## config.mk

```make
export PLATFORM = asap7
export DESIGN_NAME = gauss_node_mc_flat
export DESIGN_NICKNAME = d
export VERILOG_FILES = /design/src/rtl/gauss_node_mc_pkg.sv /design/src/rtl/gauss_node_mc_if.sv /design/src/rtl/gauss_node_mc_lane.sv /design/src/rtl/gauss_node_mc.sv /design/src/flat_wrapper.sv
export SDC_FILE = /design/constraint.sdc
export NUM_CORES = 1
export LEC_CHECK = 0
export BUFFER_PORTS_ARGS = -buffer_cell BUFx2_ASAP7_75t_R
export CORE_ASPECT_RATIO = 0.75
export CORE_MARGIN = 1
export CORE_UTILIZATION = 30
export CORNER = TC
export DETAILED_ROUTE_END_ITERATION = 6
export PLACE_DENSITY = 0.45
export RECOVER_POWER = 50
export SYNTH_ARGS = -nofsm -noshare
export SYNTH_HDL_FRONTEND = slang
export SYNTH_SLANG_ARGS = --single-unit
```

## constraint.sdc

```tcl
# times in ps, capacitances in fF
create_clock -name clk -period 282 [get_ports clk]
set_clock_uncertainty 10 [all_clocks]
set_input_delay 56.4 -clock clk [delete_from_list [all_inputs] [get_ports clk]]
set_output_delay 56.4 -clock clk [all_outputs]
set_load 0.5 [all_outputs]
```

## src/rtl/gauss_node_mc_pkg.sv

```systemverilog
// gauss_node_mc_pkg: op codes, lane result record and the single-lane GF(2) pass/swap/add rule.
package gauss_node_mc_pkg;

    typedef enum logic [1:0] {
        OP_PASS = 2'b00,
        OP_SWAP = 2'b01,
        OP_ADD  = 2'b10,
        OP_NOP  = 2'b11
    } op_t;

    typedef struct packed {
        logic r_nxt;
        logic dout;
        op_t  op;
        logic pivot;
    } lane_res_t;

    function automatic lane_res_t lane_step(input logic start, input logic d, input op_t op,
                                            input logic pivot, input logic r);
        lane_res_t s;
        s = '{r_nxt: r, dout: d, op: op, pivot: 1'b1};
        if (start)
            s = '{r_nxt: d, dout: 1'b0, op: OP_SWAP, pivot: pivot | d};
        else if (!pivot && r)
            s = '{r_nxt: r, dout: 1'b0, op: d ? OP_ADD : OP_PASS, pivot: 1'b1};
        else if (!pivot)
            s = '{r_nxt: d, dout: r, op: OP_SWAP, pivot: d};
        else if (op == OP_SWAP)
            s = '{r_nxt: d, dout: r, op: op, pivot: 1'b1};
        else if (op == OP_ADD)
            s.dout = d ^ r;
        return s;
    endfunction

endpackage

```

## src/rtl/gauss_node_mc_if.sv

```systemverilog
// gauss_node_mc_if: one systolic beat (context tag, phase, lane data/ops/pivots) between cells.
interface gauss_node_mc_if #(
    parameter int W   = 8,
    parameter int CHW = 2
);
    logic           valid;
    logic [CHW-1:0] ch;
    logic           start;
    logic [W-1:0]   data;
    logic [2*W-1:0] op;
    logic [W-1:0]   pivot;

    modport master(output valid, ch, start, data, op, pivot);
    modport slave(input valid, ch, start, data, op, pivot);
endinterface

```

## src/rtl/gauss_node_mc_lane.sv

```systemverilog
// gauss_node_mc_lane: combinational next-state and outputs for one bit-sliced lane.
module gauss_node_mc_lane
    import gauss_node_mc_pkg::*;
(
    input  logic       start,
    input  logic       d,
    input  logic [1:0] op_in,
    input  logic       pivot_in,
    input  logic       r,
    output logic       r_nxt,
    output logic       dout,
    output logic [1:0] op_out,
    output logic       pivot_out
);
    lane_res_t s;

    assign s = lane_step(start, d, op_t'(op_in), pivot_in, r);
    assign {r_nxt, dout, op_out, pivot_out} = s;
endmodule

```

## src/rtl/gauss_node_mc.sv

```systemverilog
// gauss_node_mc: multi-context, W-lane GF(2) elimination cell with per-context row counters,
// clear and readback; all beat outputs are registered one cycle after acceptance.
module gauss_node_mc
    import gauss_node_mc_pkg::*;
#(
    parameter int W     = 8,
    parameter int CH    = 4,
    parameter int N     = 16,
    localparam int CHW  = (CH > 1) ? $clog2(CH) : 1,
    localparam int CNTW = $clog2(N + 1)
) (
    input  logic                   clk,
    input  logic                   rst_b,
    input  logic                   en,
    gauss_node_mc_if.slave         up,
    gauss_node_mc_if.master        dn,
    input  logic                   clr_in,
    input  logic [CHW-1:0]         clr_ch,
    input  logic [CHW-1:0]         rd_ch,
    output logic                   done_out,
    output logic [W-1:0]           rd_r
);
    localparam logic [CNTW-1:0] NMAX = CNTW'(N);

    logic [W-1:0]    r_q   [CH];
    logic [CNTW-1:0] cnt_q [CH];
    logic [W-1:0]    r_cur, r_nxt, dout, pvt;
    logic [2*W-1:0]  op;
    logic [CNTW-1:0] cnt_cur, cnt_nxt;
    logic            sat, done;

    assign r_cur   = r_q[up.ch];
    assign cnt_cur = cnt_q[up.ch];
    assign sat     = cnt_cur == NMAX;
    assign cnt_nxt = up.start ? '0 : sat ? cnt_cur : cnt_cur + CNTW'(1);
    assign done    = !up.start && cnt_cur == NMAX - CNTW'(1);

    for (genvar i = 0; i < W; i++) begin : g_lane
        gauss_node_mc_lane u_lane (
            .start    (up.start),
            .d        (up.data[i]),
            .op_in    (up.op[2*i +: 2]),
            .pivot_in (up.pivot[i]),
            .r        (r_cur[i]),
            .r_nxt    (r_nxt[i]),
            .dout     (dout[i]),
            .op_out   (op[2*i +: 2]),
            .pivot_out(pvt[i])
        );
    end

    // A clear on the beat's own context overrides the beat's state write.
    always_ff @(posedge clk or negedge rst_b) begin
        if (!rst_b) begin
            for (int c = 0; c < CH; c++) begin
                r_q[c]   <= '0;
                cnt_q[c] <= '0;
            end
            dn.valid <= 1'b0;
            dn.ch    <= '0;
            dn.start <= 1'b0;
            dn.data  <= '0;
            dn.op    <= '0;
            dn.pivot <= '0;
            done_out <= 1'b0;
            rd_r     <= '0;
        end else if (en) begin
            if (up.valid) begin
                r_q[up.ch]   <= r_nxt;
                cnt_q[up.ch] <= cnt_nxt;
            end
            if (clr_in) begin
                r_q[clr_ch]   <= '0;
                cnt_q[clr_ch] <= '0;
            end
            dn.valid <= up.valid;
            dn.ch    <= up.ch;
            dn.start <= up.start;
            dn.data  <= up.valid ? dout : '0;
            dn.op    <= up.valid ? op : '0;
            dn.pivot <= up.valid ? pvt : '0;
            done_out <= up.valid && done;
            rd_r     <= r_q[rd_ch];
        end
    end
endmodule

```

## src/flat_wrapper.sv

```systemverilog
// flat-port wrapper written by rule: the top's interface ports become plain ports
module gauss_node_mc_flat import gauss_node_mc_pkg::*;
#(
    parameter int W     = 8,
    parameter int CH    = 4,
    parameter int N     = 16,
    localparam int CHW  = (CH > 1) ? $clog2(CH) : 1,
    localparam int CNTW = $clog2(N + 1)
)
  (clk, rst_b, en, clr_in, clr_ch, rd_ch, done_out, rd_r, up_valid, up_ch, up_start, up_data, up_op, up_pivot, dn_valid, dn_ch, dn_start, dn_data, dn_op, dn_pivot);
  gauss_node_mc_if #(.W(W), .CHW(CHW)) up_i ();
  gauss_node_mc_if #(.W(W), .CHW(CHW)) dn_i ();
  input  logic clk;
  input  logic rst_b;
  input  logic en;
  input  logic clr_in;
  input  logic [CHW-1:0] clr_ch;
  input  logic [CHW-1:0] rd_ch;
  output logic done_out;
  output logic [W-1:0] rd_r;
  input wire logic [$bits(up_i.valid)-1:0] up_valid;
  input wire logic [$bits(up_i.ch)-1:0] up_ch;
  input wire logic [$bits(up_i.start)-1:0] up_start;
  input wire logic [$bits(up_i.data)-1:0] up_data;
  input wire logic [$bits(up_i.op)-1:0] up_op;
  input wire logic [$bits(up_i.pivot)-1:0] up_pivot;
  output wire logic [$bits(dn_i.valid)-1:0] dn_valid;
  output wire logic [$bits(dn_i.ch)-1:0] dn_ch;
  output wire logic [$bits(dn_i.start)-1:0] dn_start;
  output wire logic [$bits(dn_i.data)-1:0] dn_data;
  output wire logic [$bits(dn_i.op)-1:0] dn_op;
  output wire logic [$bits(dn_i.pivot)-1:0] dn_pivot;
  assign up_i.valid = up_valid;
  assign up_i.ch = up_ch;
  assign up_i.start = up_start;
  assign up_i.data = up_data;
  assign up_i.op = up_op;
  assign up_i.pivot = up_pivot;
  assign dn_valid = dn_i.valid;
  assign dn_ch = dn_i.ch;
  assign dn_start = dn_i.start;
  assign dn_data = dn_i.data;
  assign dn_op = dn_i.op;
  assign dn_pivot = dn_i.pivot;
  gauss_node_mc #(.W(W), .CH(CH), .N(N)) u_core (.clk(clk), .rst_b(rst_b), .en(en), .up(up_i), .dn(dn_i), .clr_in(clr_in), .clr_ch(clr_ch), .rd_ch(rd_ch), .done_out(done_out), .rd_r(rd_r));
endmodule
```

## asap7_excerpts/config.mk

```make
# Some lines of asap7/config.mk
# A value set with ?= is a default, which the design's own settings replace.
export DONT_USE_CELLS          = *x1p*_ASAP7* *xp*_ASAP7*
export DONT_USE_CELLS          += SDF* ICG*
export IO_PLACER_H             ?= M4
export IO_PLACER_V             ?= M5
export PLACE_DENSITY ?= 0.60
export MIN_ROUTING_LAYER       ?= M2
export MIN_CLK_ROUTING_LAYER   ?= M4
export MAX_ROUTING_LAYER       ?= M7
```

## asap7_excerpts/tech.lef

```lef
# Some lines of asap7/lef/asap7_tech_1x_201209.lef
LAYER M2
  TYPE ROUTING ;
  DIRECTION HORIZONTAL ;
  WIDTH 0.018 ;
  PITCH 0.045 0.036 ;
END M2
LAYER M3
  TYPE ROUTING ;
  DIRECTION VERTICAL ;
  PITCH 0.036 ;
  WIDTH 0.018 ;
END M3
LAYER M4
  TYPE ROUTING ;
  DIRECTION HORIZONTAL ;
  PITCH 0.048 ;
  WIDTH 0.024 ;
END M4
LAYER M5
  TYPE ROUTING ;
  DIRECTION VERTICAL ;
  PITCH 0.048 ;
  WIDTH 0.024 ;
END M5
LAYER M6
  TYPE ROUTING ;
  DIRECTION HORIZONTAL ;
  PITCH 0.064 ;
  WIDTH 0.032 ;
END M6
LAYER M7
  TYPE ROUTING ;
  DIRECTION VERTICAL ;
  PITCH 0.064 ;
  WIDTH 0.032 ;
  TYPE ROUTING ;
  DIRECTION VERTICAL ;
END M7
# Some lines of asap7/lef/asap7sc7p5t_28_R_1x_220121a.lef
SITE asap7sc7p5t
  CLASS CORE ;
  SIZE 0.054 BY 0.270 ;
END asap7sc7p5t
```

## asap7_excerpts/setRC.tcl

```tcl
# Some lines of asap7/setRC.tcl
# kohm/um and fF/um, for estimates until the routed wires are extracted.
set_layer_rc -layer M2 -resistance 4.62311E-02 -capacitance 1.84542E-01
set_layer_rc -layer M3 -resistance 3.63251E-02 -capacitance 1.53955E-01
set_layer_rc -layer M4 -resistance 2.03083E-02 -capacitance 1.89434E-01
set_layer_rc -layer M5 -resistance 1.93005E-02 -capacitance 1.71593E-01
set_layer_rc -layer M6 -resistance 1.18619E-02 -capacitance 1.76146E-01
set_layer_rc -layer M7 -resistance 1.25311E-02 -capacitance 1.47030E-01
set_wire_rc -signal -resistance 3.23151E-02 -capacitance 1.73323E-01
set_wire_rc -clock -resistance 5.13971E-02 -capacitance 1.44549E-01
```

## asap7_excerpts/cells.lib

```liberty
/* Parts of the Liberty data used for synthesis and timing (excerpt, values as in the source). It
   holds, for a selection of cell families, the type with the most total area after synthesis of the
   first run. It also covers part of the worst setup path after synthesis of the first run. Some of
   that path's arcs have their delay table, with only the index points near the path's slews and
   loads. Of an arc's conditions, only those that set its delay on the path are kept. The other
   tables are samples, cut to their first index points. Units and nominal conditions, the same in
   each file, are given once. Everything else is left out. */
/* asap7/lib/NLDM/asap7sc7p5t_AO_RVT_TT_nldm_211120.lib.gz */
library (asap7sc7p5t_AO_RVT_TT_nldm_211120) {
  delay_model : table_lookup;
  capacitive_load_unit (1,ff);
  leakage_power_unit : "1pW";
  time_unit : "1ps";
  voltage_unit : "1V";
  nom_temperature : 25;
  nom_voltage : 0.7;
  operating_conditions (PVT_0P7V_25C) {
    process : 1;
    temperature : 25;
    voltage : 0.7;
  }
  lu_table_template (delay_template_7x7_x1) {
    variable_1 : input_net_transition;
    variable_2 : total_output_net_capacitance;
  }
  cell (AO221x2_ASAP7_75t_R) {
    area : 0.16038;
    pin (Y) {
      direction : output;
      function : "(A1 * A2) + (B1 * B2) + (C)";
      max_capacitance : 92.16;
      timing () {
        related_pin : "C";
        timing_sense : positive_unate;
        timing_type : combinational;
        when : "(A1 * !A2 * !B1 * !B2)";
        cell_rise (delay_template_7x7_x1) {
          index_1 ("5, 10, 20, 40");
          index_2 ("1.44, 2.88, 5.76");
          values ( \
            "20.6989, 24.2393, 30.4424", \
            "22.423, 25.9632, 32.172", \
            "25.9611, 29.4752, 35.6815", \
            "32.2918, 35.8479, 42.0706" \
          );
        }
      }
    }
    pin (A1) {
      direction : input;
      capacitance : 0.47135;
    }
    pin (A2) {
      direction : input;
      capacitance : 0.437134;
    }
    pin (B1) {
      direction : input;
      capacitance : 0.517559;
    }
    pin (B2) {
      direction : input;
      capacitance : 0.484716;
    }
    pin (C) {
      direction : input;
      capacitance : 0.481283;
    }
  }
}
/* asap7/lib/NLDM/asap7sc7p5t_INVBUF_RVT_TT_nldm_220122.lib.gz */
library (asap7sc7p5t_INVBUF_RVT_TT_nldm_211120) {
  lu_table_template (delay_template_7x7_x1) {
    variable_1 : input_net_transition;
    variable_2 : total_output_net_capacitance;
  }
  cell (BUFx12f_ASAP7_75t_R) {
    area : 0.26244;
    pin (Y) {
      direction : output;
      function : "A";
      max_capacitance : 368.64;
      timing () {
        related_pin : "A";
        timing_sense : positive_unate;
        timing_type : combinational;
        cell_fall (delay_template_7x7_x1) {
          index_1 ("5, 10, 20, 40");
          index_2 ("5.76, 11.52");
          values ( \
            "16.2531, 18.6136", \
            "18.1214, 20.4883", \
            "21.6225, 23.9807", \
            "27.5888, 30.0249" \
          );
        }
      }
    }
    pin (A) {
      direction : input;
      capacitance : 2.34288;
    }
  }
  cell (INVx1_ASAP7_75t_R) {
    area : 0.04374;
    leakage_power () {
      value : 51.1588;
    }
    pin (Y) {
      direction : output;
      function : "!A";
      max_capacitance : 46.08;
    }
    pin (A) {
      direction : input;
      capacitance : 0.619928;
    }
  }
}
/* asap7/lib/NLDM/asap7sc7p5t_OA_RVT_TT_nldm_211120.lib.gz */
library (asap7sc7p5t_OA_RVT_TT_nldm_211120) {
  lu_table_template (delay_template_7x7_x1) {
    variable_1 : input_net_transition;
    variable_2 : total_output_net_capacitance;
  }
  power_lut_template (power_template_7x7_x1) {
    variable_1 : input_transition_time;
    variable_2 : total_output_net_capacitance;
  }
  cell (OA211x2_ASAP7_75t_R) {
    area : 0.11664;
    leakage_power () {
      value : 158.446;
    }
    pin (Y) {
      direction : output;
      function : "(A1 * B * C) + (A2 * B * C)";
      max_capacitance : 92.16;
      internal_power () {
        related_pin : "C";
        when : "(!A1 * A2 * B)";
        rise_power (power_template_7x7_x1) {
          index_1 ("5, 10, 20");
          index_2 ("1.44, 2.88, 5.76");
          values ( \
            "0.182451, 0.188444, 0.196101", \
            "0.18054, 0.186668, 0.194851", \
            "0.179179, 0.184837, 0.192528" \
          );
        }
      }
    }
    pin (A1) {
      direction : input;
      capacitance : 0.488092;
    }
    pin (A2) {
      direction : input;
      capacitance : 0.516908;
    }
    pin (B) {
      direction : input;
      capacitance : 0.393812;
    }
    pin (C) {
      direction : input;
      capacitance : 0.404454;
    }
  }
  cell (OA222x2_ASAP7_75t_R) {
    area : 0.17496;
    pin (Y) {
      direction : output;
      function : "(A1 * B1 * C1) + (A1 * B1 * C2) + (A1 * B2 * C1) + (A1 * B2 * C2) + (A2 * B1 * C1) + (A2 * B1 * C2) + (A2 * B2 * C1) + (A2 * B2 * C2)";
      max_capacitance : 92.16;
      timing () {
        related_pin : "A2";
        timing_sense : positive_unate;
        timing_type : combinational;
        when : "(!A1 * !B1 * B2 * !C1 * C2)";
        cell_rise (delay_template_7x7_x1) {
          index_1 ("5, 10, 20");
          index_2 ("1.44, 2.88, 5.76");
          values ( \
            "32.847, 37.3076, 44.5777", \
            "34.2336, 38.6756, 45.9451", \
            "37.0901, 41.5429, 48.7994" \
          );
        }
      }
    }
    pin (A1) {
      direction : input;
      capacitance : 0.589071;
    }
    pin (A2) {
      direction : input;
      capacitance : 0.54543;
    }
    pin (B1) {
      direction : input;
      capacitance : 0.544597;
    }
    pin (B2) {
      direction : input;
      capacitance : 0.498912;
    }
    pin (C1) {
      direction : input;
      capacitance : 0.548482;
    }
    pin (C2) {
      direction : input;
      capacitance : 0.515187;
    }
  }
}
/* asap7/lib/NLDM/asap7sc7p5t_SEQ_RVT_TT_nldm_220123.lib */
library (asap7sc7p5t_SEQ_RVT_TT_nldm_220123) {
  power_lut_template (passive_power_template_7x1) {
    variable_1 : input_transition_time;
  }
  cell (DFFASRHQNx1_ASAP7_75t_R) {
    area : 0.37908;
    leakage_power () {
      value : 288.555;
    }
    pin (QN) {
      direction : output;
      function : "IQN";
      max_capacitance : 46.08;
    }
    pin (CLK) {
      direction : input;
      capacitance : 0.462899;
      internal_power () {
        when : "(!D * !RESETN * !SETN * !QN)";
        rise_power (passive_power_template_7x1) {
          index_1 ("5, 10, 20");
          values ( \
            "0.267014, 0.264108, 0.259228" \
          );
        }
      }
    }
    pin (D) {
      direction : input;
      capacitance : 0.561679;
    }
    pin (RESETN) {
      direction : input;
      capacitance : 0.73979;
    }
    pin (SETN) {
      direction : input;
      capacitance : 1.07945;
    }
    ff (IQN,IQNN) {
      clear : "!SETN";
      clocked_on : "CLK";
      next_state : "!D";
      preset : "!RESETN";
    }
  }
}
/* asap7/lib/NLDM/asap7sc7p5t_SIMPLE_RVT_TT_nldm_211120.lib.gz */
library (asap7sc7p5t_SIMPLE_RVT_TT_nldm_211120) {
  lu_table_template (delay_template_7x7_x1) {
    variable_1 : input_net_transition;
    variable_2 : total_output_net_capacitance;
  }
  cell (AND5x1_ASAP7_75t_R) {
    area : 0.11664;
    pin (Y) {
      direction : output;
      function : "(A * B * C * D * E)";
      max_capacitance : 368.64;
      timing () {
        related_pin : "C";
        timing_sense : positive_unate;
        timing_type : combinational;
        cell_rise (delay_template_7x7_x1) {
          index_1 ("20, 40");
          index_2 ("5.76, 11.52, 23.04");
          values ( \
            "62.0912, 85.6268, 131.294", \
            "65.6967, 89.2544, 134.928" \
          );
        }
      }
    }
    pin (A) {
      direction : input;
      capacitance : 0.515454;
    }
    pin (B) {
      direction : input;
      capacitance : 0.467662;
    }
    pin (C) {
      direction : input;
      capacitance : 0.466734;
    }
    pin (D) {
      direction : input;
      capacitance : 0.468173;
    }
    pin (E) {
      direction : input;
      capacitance : 0.505024;
    }
  }
  cell (NAND2x1_ASAP7_75t_R) {
    area : 0.08748;
    pin (Y) {
      direction : output;
      function : "(!A) + (!B)";
      max_capacitance : 46.08;
      timing () {
        related_pin : "B";
        timing_sense : negative_unate;
        timing_type : combinational;
        cell_rise (delay_template_7x7_x1) {
          index_1 ("10, 20, 40");
          index_2 ("0.72, 1.44");
          values ( \
            "10.162, 13.1686", \
            "13.3084, 16.7799", \
            "17.7759, 22.5123" \
          );
        }
      }
    }
    pin (A) {
      direction : input;
      capacitance : 0.990183;
    }
    pin (B) {
      direction : input;
      capacitance : 0.990331;
    }
  }
}
```

# [Use of the excerpt's cells after synthesis of the first run]
[synth_cells_by_type] lib_cell="DFFASRHQNx1" count=97 area_um2=36.771
[synth_cells_by_type] lib_cell="OA211x2" count=62 area_um2=7.232
[synth_cells_by_type] lib_cell="INVx1" count=117 area_um2=5.118
[synth_cells_by_type] lib_cell="NAND2x1" count=54 area_um2=4.724
[synth_cells_by_type] lib_cell="AO221x2" count=4 area_um2=0.642
[synth_cells_by_type] lib_cell="AND5x1" count=4 area_um2=0.467
[synth_cells_by_type] lib_cell="BUFx12f" count=1 area_um2=0.262
[synth_cells_by_type] lib_cell="OA222x2" count=1 area_um2=0.175
[synth_cells_by_type] lib_cell="other types (30)" count=317 area_um2=34.190
[synth_cells_by_type] lib_cell="total" count=657 area_um2=89.580

# [Worst setup path after synthesis of the first run, arc by arc]
# No wires, ideal clock.
[synth_launch] kind="input port to flip-flop" input_arrival_ps=56.4
[synth_arcs] lib_cell="BUFx6f" pins="A->Y" edges="fall->fall" input_transition_ps=0.0 fanout=9 load_fF=9.39 cell_delay_ps=18.6 out_arrival_ps=75.0
[synth_arcs] lib_cell="BUFx12f" pins="A->Y" edges="fall->fall" input_transition_ps=15.3 fanout=10 load_fF=8.24 cell_delay_ps=21.0 out_arrival_ps=96.0
[synth_arcs] lib_cell="NAND2x1" pins="B->Y" edges="fall->rise" input_transition_ps=10.2 fanout=1 load_fF=0.39 cell_delay_ps=8.9 out_arrival_ps=104.9
[synth_arcs] lib_cell="OA211x2" pins="B->Y" edges="rise->rise" input_transition_ps=15.5 fanout=2 load_fF=1.56 cell_delay_ps=29.8 out_arrival_ps=134.7
[synth_arcs] lib_cell="OA222x2" pins="A2->Y" edges="rise->rise" input_transition_ps=14.9 fanout=7 load_fF=4.90 cell_delay_ps=45.2 out_arrival_ps=179.9
[synth_arcs] lib_cell="AND5x1" pins="C->Y" edges="rise->rise" input_transition_ps=30.6 fanout=1 load_fF=0.47 cell_delay_ps=42.4 out_arrival_ps=222.3
[synth_arcs] lib_cell="AO221x2" pins="C->Y" edges="rise->rise" input_transition_ps=14.8 fanout=1 load_fF=0.56 cell_delay_ps=22.0 out_arrival_ps=244.2
[synth_path_end] arrival_time_ps=244.2 t_required_ps=251.5 setup_slack_ps=7.2

==> qor.yml, run 1 <==
p_comb_share_pct: 34.3
synthDistinctLibCells: 38
yosysTopAreaCellShare_pct: 41.05
end_kind: "register"
ys.warnings.count: 1
gp_congestion: 0.5716
final-seq-area_um2: 36.77
switching_power_mw: 0.3567
io-pin-count: 89
cp.arrival_ps: 309
diodes: 0
via_per_inst: 7.512
slew_headroom_pct: 48.46
vias: 7332
power.internal_mw: 0.5912
leakagePower_nw: 71.34
cts_tree: "done"
tightest_slew_ps: 164.9
place_hpwl_um: 1815
fillCellCount: 1490
syn_avg_cell_area_um2: 0.1363
syn2layout_area_growth_pct: 18.85
wire_per_inst_um: 2.543
dp.cells: 959
layout-drive-gt1-share_pct: 33.60
seq_area_frac_synth_pct: 41.05
grt_overflow: 0
clock_latency_ps: 68
path_clk_slew_ps: 32
status: "finished clean"
synth.most_common_cell: "INVx1"
fin_crit_sh_pct: 97.01
first_pass_iters: 4
peakVddDrop_mv: 2.442
hold_class: "in2reg"
rows: 55
drt_iter0_drc: 178
grt_use_total_pct: 8.074
async_flop_share_pct: 100.0
final_net_count: 905
finalSetupTns_ps: 0
fin_crit_ps: 273.6
critical_path_class: "reg2reg"
grt_pass1_vias: 6401
fmax_ghz: 3.656
syn_inst: 657
instances_no_fill: 976
switching_share_pct: 37.63
die_height_um: 16.97
clock_path_buffers: 2
htree_levels: 3
p_per_area_mw_per_mm2: 8904
crit_path_start_kind: "register"
cts_inserted_buffers: 9
ys.flop_type: "DFFASRHQNx1"
required_ps: 318
grt_max_degree: 35
ant_nets: 0
synth-seq-cells: 97
cts_resized: 0
root_buffer: "BUFx4"
critical_path.max_fanout: 6
netlist_area_um2: 89.58
post-synth-top-area-cell: "DFFASRHQNx1"
port_buffers: 88
multi_input_area_um2: 43.78
drc: 0
drt_wl_total_um: 2482
drv_slew: 0
p_clk_share_pct: 23.7
grt_pass1_wl_um: 3706
ys_top_cells_by_count: "INVx1 (117), DFFASRHQNx1 (97), OA211x2 (62)"
core_area_um2: 295.9
grt_setup_unrepaired: "false"
design.die.area_um2: 372.4
start_util_pct: 30.27
pwr-share-seq_pct: 42.0
ys_top_cells_by_area: "DFFASRHQNx1 (41%), OA211x2 (8.1%), OAI22x1 (8.0%)"
die_x_um: 21.95
finalHoldViolations: 0
clkSinkCount: 97
finalSetupViolCount: 0
maxCapViolCount: 0
-- state kept, by name, summed over array words and instances, names as in the netlist, 2 cells and up --
name,flops
u_core.rd_r,8
u_core.r_q,32
u_core.dn.data,8
u_core.dn.op,16
u_core.cnt_q,20
u_core.dn.pivot,8
u_core.dn.ch,2
-- logic make-up after synthesis --
kind of cell,synth area share (%)
XOR/XNOR,0.5534
flip-flops,41.05
AO/OA/AOI/OAI,33.24
buffers and inverters,9.993
other,0.04883
AND/OR/NAND/NOR,15.12
-- what timing repair did --
| item | 4_1_cts | 5_1_grt |
|---|---|---|
| hold buffers | 1 | 0 |
| setup buffers | 0 | 0 |
| hold endpoints to repair | 27 | 0 |
-- layout by cell type (no fill, tap or decap), drive strengths merged --
| master | count |
|---|---|
| NOR2 | 18 |
| NAND2 | 54 |
| OR5 | 2 |
| AO211 | 1 |
| AND4 | 1 |
| AO31 | 5 |
| AOI21 | 11 |
| OR2 | 10 |
| OA221 | 1 |
| OA222 | 1 |
| AO221 | 4 |
| OA21 | 26 |
| AND5 | 4 |
| INV | 122 |
| AO22 | 12 |
| AND2 | 16 |
| BUF | 154 |
| TIEHI | 97 |
| OR4 | 2 |
| OAI22 | 49 |
| AO32 | 22 |
| OA211 | 62 |
| AND3 | 23 |
| OAI21 | 7 |
| DFFASRHQN | 97 |
| OA22 | 1 |
| AOI211 | 4 |
| AO21 | 36 |
| OR3 | 21 |
| XNOR2 | 3 |
-- final timing paths --
kind | start | to | slack, ps | cells after the start
worst max-delay path | u_core.r_q[1]$_DFFE_PN0P_ | u_core.r_q[25]$_DFFE_PN0P_ | 8 | 5
worst min-delay path | up_op[9] | u_core.dn.data[4]$_DFFE_PN0P_ | 13 | 3
worst max register to register | u_core.r_q[1]$_DFFE_PN0P_ | u_core.r_q[25]$_DFFE_PN0P_ | 8 | 5
worst min register to register | u_core.dn.op[4]$_DFFE_PN0P_ | u_core.dn.op[4]$_DFFE_PN0P_ | 46 | 1
max in group asynchronous | rst_b | u_core.rd_r[2]$_DFFE_PN0P_ | 130 | 3
min in group asynchronous | rst_b | u_core.r_q[18]$_DFFE_PN0P_ | 17 | 2
-- layer usage --
layer | wire, um | part of all wire, % | GRT usage (%)
M6 | 0 | 0 | 0
M7 | 0 | 0 | 0
M4 | 204 | 8.2 | 2.117
M5 | 78 | 3.1 | 2.107
M2 | 1084 | 44 | 20.68
M3 | 1114 | 45 | 14.74
-- critical path, cell delays in order, from the launching register on --
cell and delay (ps):
DFFASRHQNx1 79, NAND2x1 21, OA211x2 28, AO21x1 39, OAI22x1 45, OAI22x1 25
-- stage by stage --
| step | util, % | worst slack [ps] | power (mW) | hold slack [ps] | cell area, um2 |
|---|---|---|---|---|---|
| after detailed placement | 35.48 | -25.01 | 0.7329 | 46.93 | 105.0 |
| after global placement | 35.48 | -23.65 | 0.7308 | 46.74 | 105.0 |
| after floorplan | - | 7.236 | 0.6369 | 25.24 | 93.78 |
| final | 35.98 | 8.443 | 0.9479 | 12.75 | 106.5 |
| after global routing | 35.98 | 9.757 | 0.9881 | 8.552 | 106.5 |
| after CTS | 36.03 | 16.49 | 0.9593 | 1.865 | 106.6 |
-- cell type report --
cell class              instances  area share (%)
tie cells                      97           3.985
repair buffers                142           11.00
clock buffers                  12           1.164
flip-flops and latches         97           34.54
well taps                     110           3.013
multi-input cells             396           41.13
clock inverters                 4          0.3150
inverters                     118           4.862
-- power by group through the flow --
stage | Clock (mW) | Sequential (mW) | Combinational, mW
after CTS | 0.235 | 0.398 | 0.327
final | 0.225 | 0.398 | 0.325
after global routing | 0.244 | 0.401 | 0.343
after global placement | 0 | 0.408 | 0.323
after detailed placement | 0 | 0.408 | 0.325
after floorplan | 0 | 0.403 | 0.234
(Power assumes the default switching activity.)
==> run 2: changes to the inputs <==
--- a/config.mk
+++ b/config.mk
@@ -6,13 +6,17 @@
 export NUM_CORES = 1
 export LEC_CHECK = 0
 export BUFFER_PORTS_ARGS = -buffer_cell BUFx2_ASAP7_75t_R
+export CELL_PAD_IN_SITES_DETAIL_PLACEMENT = 1
+export CELL_PAD_IN_SITES_GLOBAL_PLACEMENT = 1
 export CORE_ASPECT_RATIO = 0.75
 export CORE_MARGIN = 1
 export CORE_UTILIZATION = 30
 export CORNER = TC
 export DETAILED_ROUTE_END_ITERATION = 6
-export PLACE_DENSITY = 0.45
+export PLACE_DENSITY = 0.54
 export RECOVER_POWER = 50
 export SYNTH_ARGS = -nofsm -noshare
 export SYNTH_HDL_FRONTEND = slang
+export SYNTH_HIERARCHICAL = 1
+export SYNTH_MINIMUM_KEEP_SIZE = 0
 export SYNTH_SLANG_ARGS = --single-unit
==> qor.yml, run 2 <==
die_height_um: 17.25  # +1.7%
ys.warnings.count: 41  # +40
die_x_um: 22.33  # +1.7%
highest-signal-layer: "M5"
wire_per_inst_um: 2.421  # -4.8%
clkSinkCount: 97  # unchanged
fin_crit_ps: 274.5  # +0.9716 ps
vias: 7863  # +7.2%
rr_startpoint: "u_core/r_q[15]$_DFFE_PN0P_"
grt_max_degree: 33  # -5.7%
final_net_count: 1017  # +12%
grt_setup_unrepaired: "false"
m4WireLength_um: 140  # -31%
path_clk_slew_ps: 33  # about the same
seq_area_frac_synth_pct: 39.54  # -1.5 points
netlist_area_um2: 93.01  # +3.8%
top_regs: "u_core/r_q: 32 flops, u_core/cnt_q: 20 flops, u_core/dn.op: 16 flops"
end_kind: "register"
cts_tree: "done"
endpoint: "u_core/dn.data[7]$_DFFE_PN0P_"
grt_pass1_vias: 7202  # +13%
fillCellCount: 1943  # +30%
critical_path.cell_chain: "NAND2x1 > OA211x2 > AO21x2 > AND3x1 > AOI21x1 > OA211x2 > AND3x1 > AO21x1"
root_buffer: "BUFx4"
syn_inst: 749  # +14%
peakVddDrop_mv: 2.855  # +17%
tightest_slew_ps: 124.7  # -40.25 ps
finalSetupViolCount: 0  # unchanged
ant_nets: 0  # unchanged
fmax_ghz: 3.643  # -0.35%
cp_slowest_cell: "DFFASRHQNx1"
mostFrequentLayoutCell: "INVx1"
start_util_pct: 30.30  # about the same
syn2layout_area_growth_pct: 20.32
clock_latency_ps: 70  # +3 ps
clock_path_buffers: 2  # unchanged
layout_common_cells: "INVx1 (130), BUFx2 (103), DFFASRHQNx1 (97), TIEHIx1 (97), OA211x2 (89)"
cp-startpoint: "u_core/r_q[15]$_DFFE_PN0P_"
grt_pass1_wl_um: 4039  # +9.0%
design.die.area_um2: 385.2  # +3.4%
largest_reg_flops: 32  # unchanged
finalPower_mw: 1.043  # +10%
drc: 0  # unchanged
place_ws_ps: -45.25  # -20.24 ps
crit_path_start_kind: "register"
slew_headroom_pct: 61.04  # +13 points
critical_path.max_fanout: 6  # unchanged
drt_iter0_drc: 154  # -13%
dr_wl_m3_um: 1172  # +5.2%
leakagePower_nw: 76.85  # +7.7%
hold_path_depth: 3  # unchanged
yosysTopAreaCellShare_pct: 39.54  # -1.5 points
synthDistinctLibCells: 30  # -21%
ys_top_cells_by_area: "DFFASRHQNx1 (40%), OA211x2 (11%), AO21x1 (8.7%)"
core_area_um2: 307.0  # +3.7%
rows: 56  # +1.8%
ys.flop_type: "DFFASRHQNx1"
grt_overflow: 0  # unchanged
cts_inserted_buffers: 9  # unchanged
layout_setup_ws_ps: 7.471  # -0.9716 ps
cp.arrival_ps: 317  # +8 ps
grt_use_total_pct: 8.305  # +0.23 points
synth-seq-cells: 97  # unchanged
maxCapViolCount: 0  # unchanged
routedLengthm2_um: 1265  # +17%
first_pass_iters: 4  # unchanged
critical_path_class: "reg2reg"
required_ps: 325  # +7 ps
via_per_inst: 7.214  # -4.0%
layout-drive-gt1-share_pct: 35.07  # +1.5 points
gp_congestion: 0.5652  # -1.1%
r2r_setup_slack_ps: 7  # about the same
drv_slew: 0  # unchanged
place_hpwl_um: 1893  # +4.3%
largest-register: "u_core/r_q"
drt_wl_total_um: 2639  # +6.3%
slowest_delay_ps: 67  # -12 ps
reg2reg_depth: 8  # +3
htree_levels: 3  # unchanged
p_per_area_mw_per_mm2: 9319  # +4.7%
syn_avg_cell_area_um2: 0.1242  # -8.9%
async_flop_share_pct: 100.0  # unchanged
status: "finished clean"
r2r-end: "u_core/dn.data[7]$_DFFE_PN0P_"
io-pin-count: 89  # unchanged
hold_class: "in2reg"
port_buffers: 88  # unchanged
finalHoldViolations: 0  # unchanged
ys_top_cells_by_count: "INVx1 (130), DFFASRHQNx1 (97), AO21x1 (93)"
fin_crit_sh_pct: 97.35  # +0.34 points
post-synth-top-area-cell: "DFFASRHQNx1"
diodes: 0  # unchanged
synth.most_common_cell: "INVx1"
run 2: layout make-up:
class,instances,area (um2),share of cell area (%)
multi-input cells,477,47.04,42.03
repair buffers,152,12.32,11.01
inverters,139,6.328,5.655
tie cells,97,4.243,3.792
clock inverters,6,0.8165,0.7296
flip-flops and latches,97,36.77,32.86
clock buffers,10,1.123,1.003
well taps,112,3.266,2.919
run 2: worst min path at each step:
stage	from	end	slack (ps)
floorplan	rst_b	u_core/cnt_q[0]$_DFFE_PN0P_	25
global placement	u_core/dn.valid$_DFFE_PN0P_	u_core/dn.valid$_DFFE_PN0P_	47
detailed placement	u_core/dn.valid$_DFFE_PN0P_	u_core/dn.valid$_DFFE_PN0P_	47
CTS	en	u_core/cnt_q[15]$_DFFE_PN0P_	13
global route	en	u_core/cnt_q[15]$_DFFE_PN0P_	9
finish	en	u_core/cnt_q[15]$_DFFE_PN0P_	15
run 2: metrics by stage:
step	instances	utilization, %	hold slack [ps]	instance area (um2)	TNS [ps]
floorplan	845	-	25.24	97.74	-358.8
global route	1090	36.45	9.411	111.9	0
CTS	1088	36.52	13.12	112.1	0
global placement	1070	35.84	47.18	110.0	-1750
finish	1090	36.45	15.09	111.9	0
detailed placement	1070	35.84	47.17	110.0	-1806
run 2: worst max-delay path, delay by kind of cell, from the launching register on:
kind | cells | cell delay, ps
compound gates | 5 | 124
flops | 1 | 67
simple gates | 3 | 56
run 2: what timing repair did:
item                                   in CTS  in global routing
endpoints found under the hold margin      22                  0
setup endpoints to repair                   0                  2
hold buffers                                2                  0
resized for setup                           0                  0
setup buffers                               0                  2
run 2: power by group:
group | leakage, nW | internal [mW] | switching [mW]
Combinational | 59.0 | 0.203 | 0.194
Sequential | 15.7 | 0.369 | 0.0312
Clock | 2.12 | 0.0859 | 0.160
run 2: routing by layer:
metal	global-route usage, %	vias up
M1	-	2910
M2	21.99	4539
M3	15.21	342
M4	1.910	72
M5	1.575	0
M6	0	0
M7	0	-
run 2: cells by family after synthesis:
logic type,share of synthesized area [%]
flops,39.54
simple gates,21.07
other cells,0.04703
buf+inv,9.970
compound gates,28.83
xor+xnor,0.5487
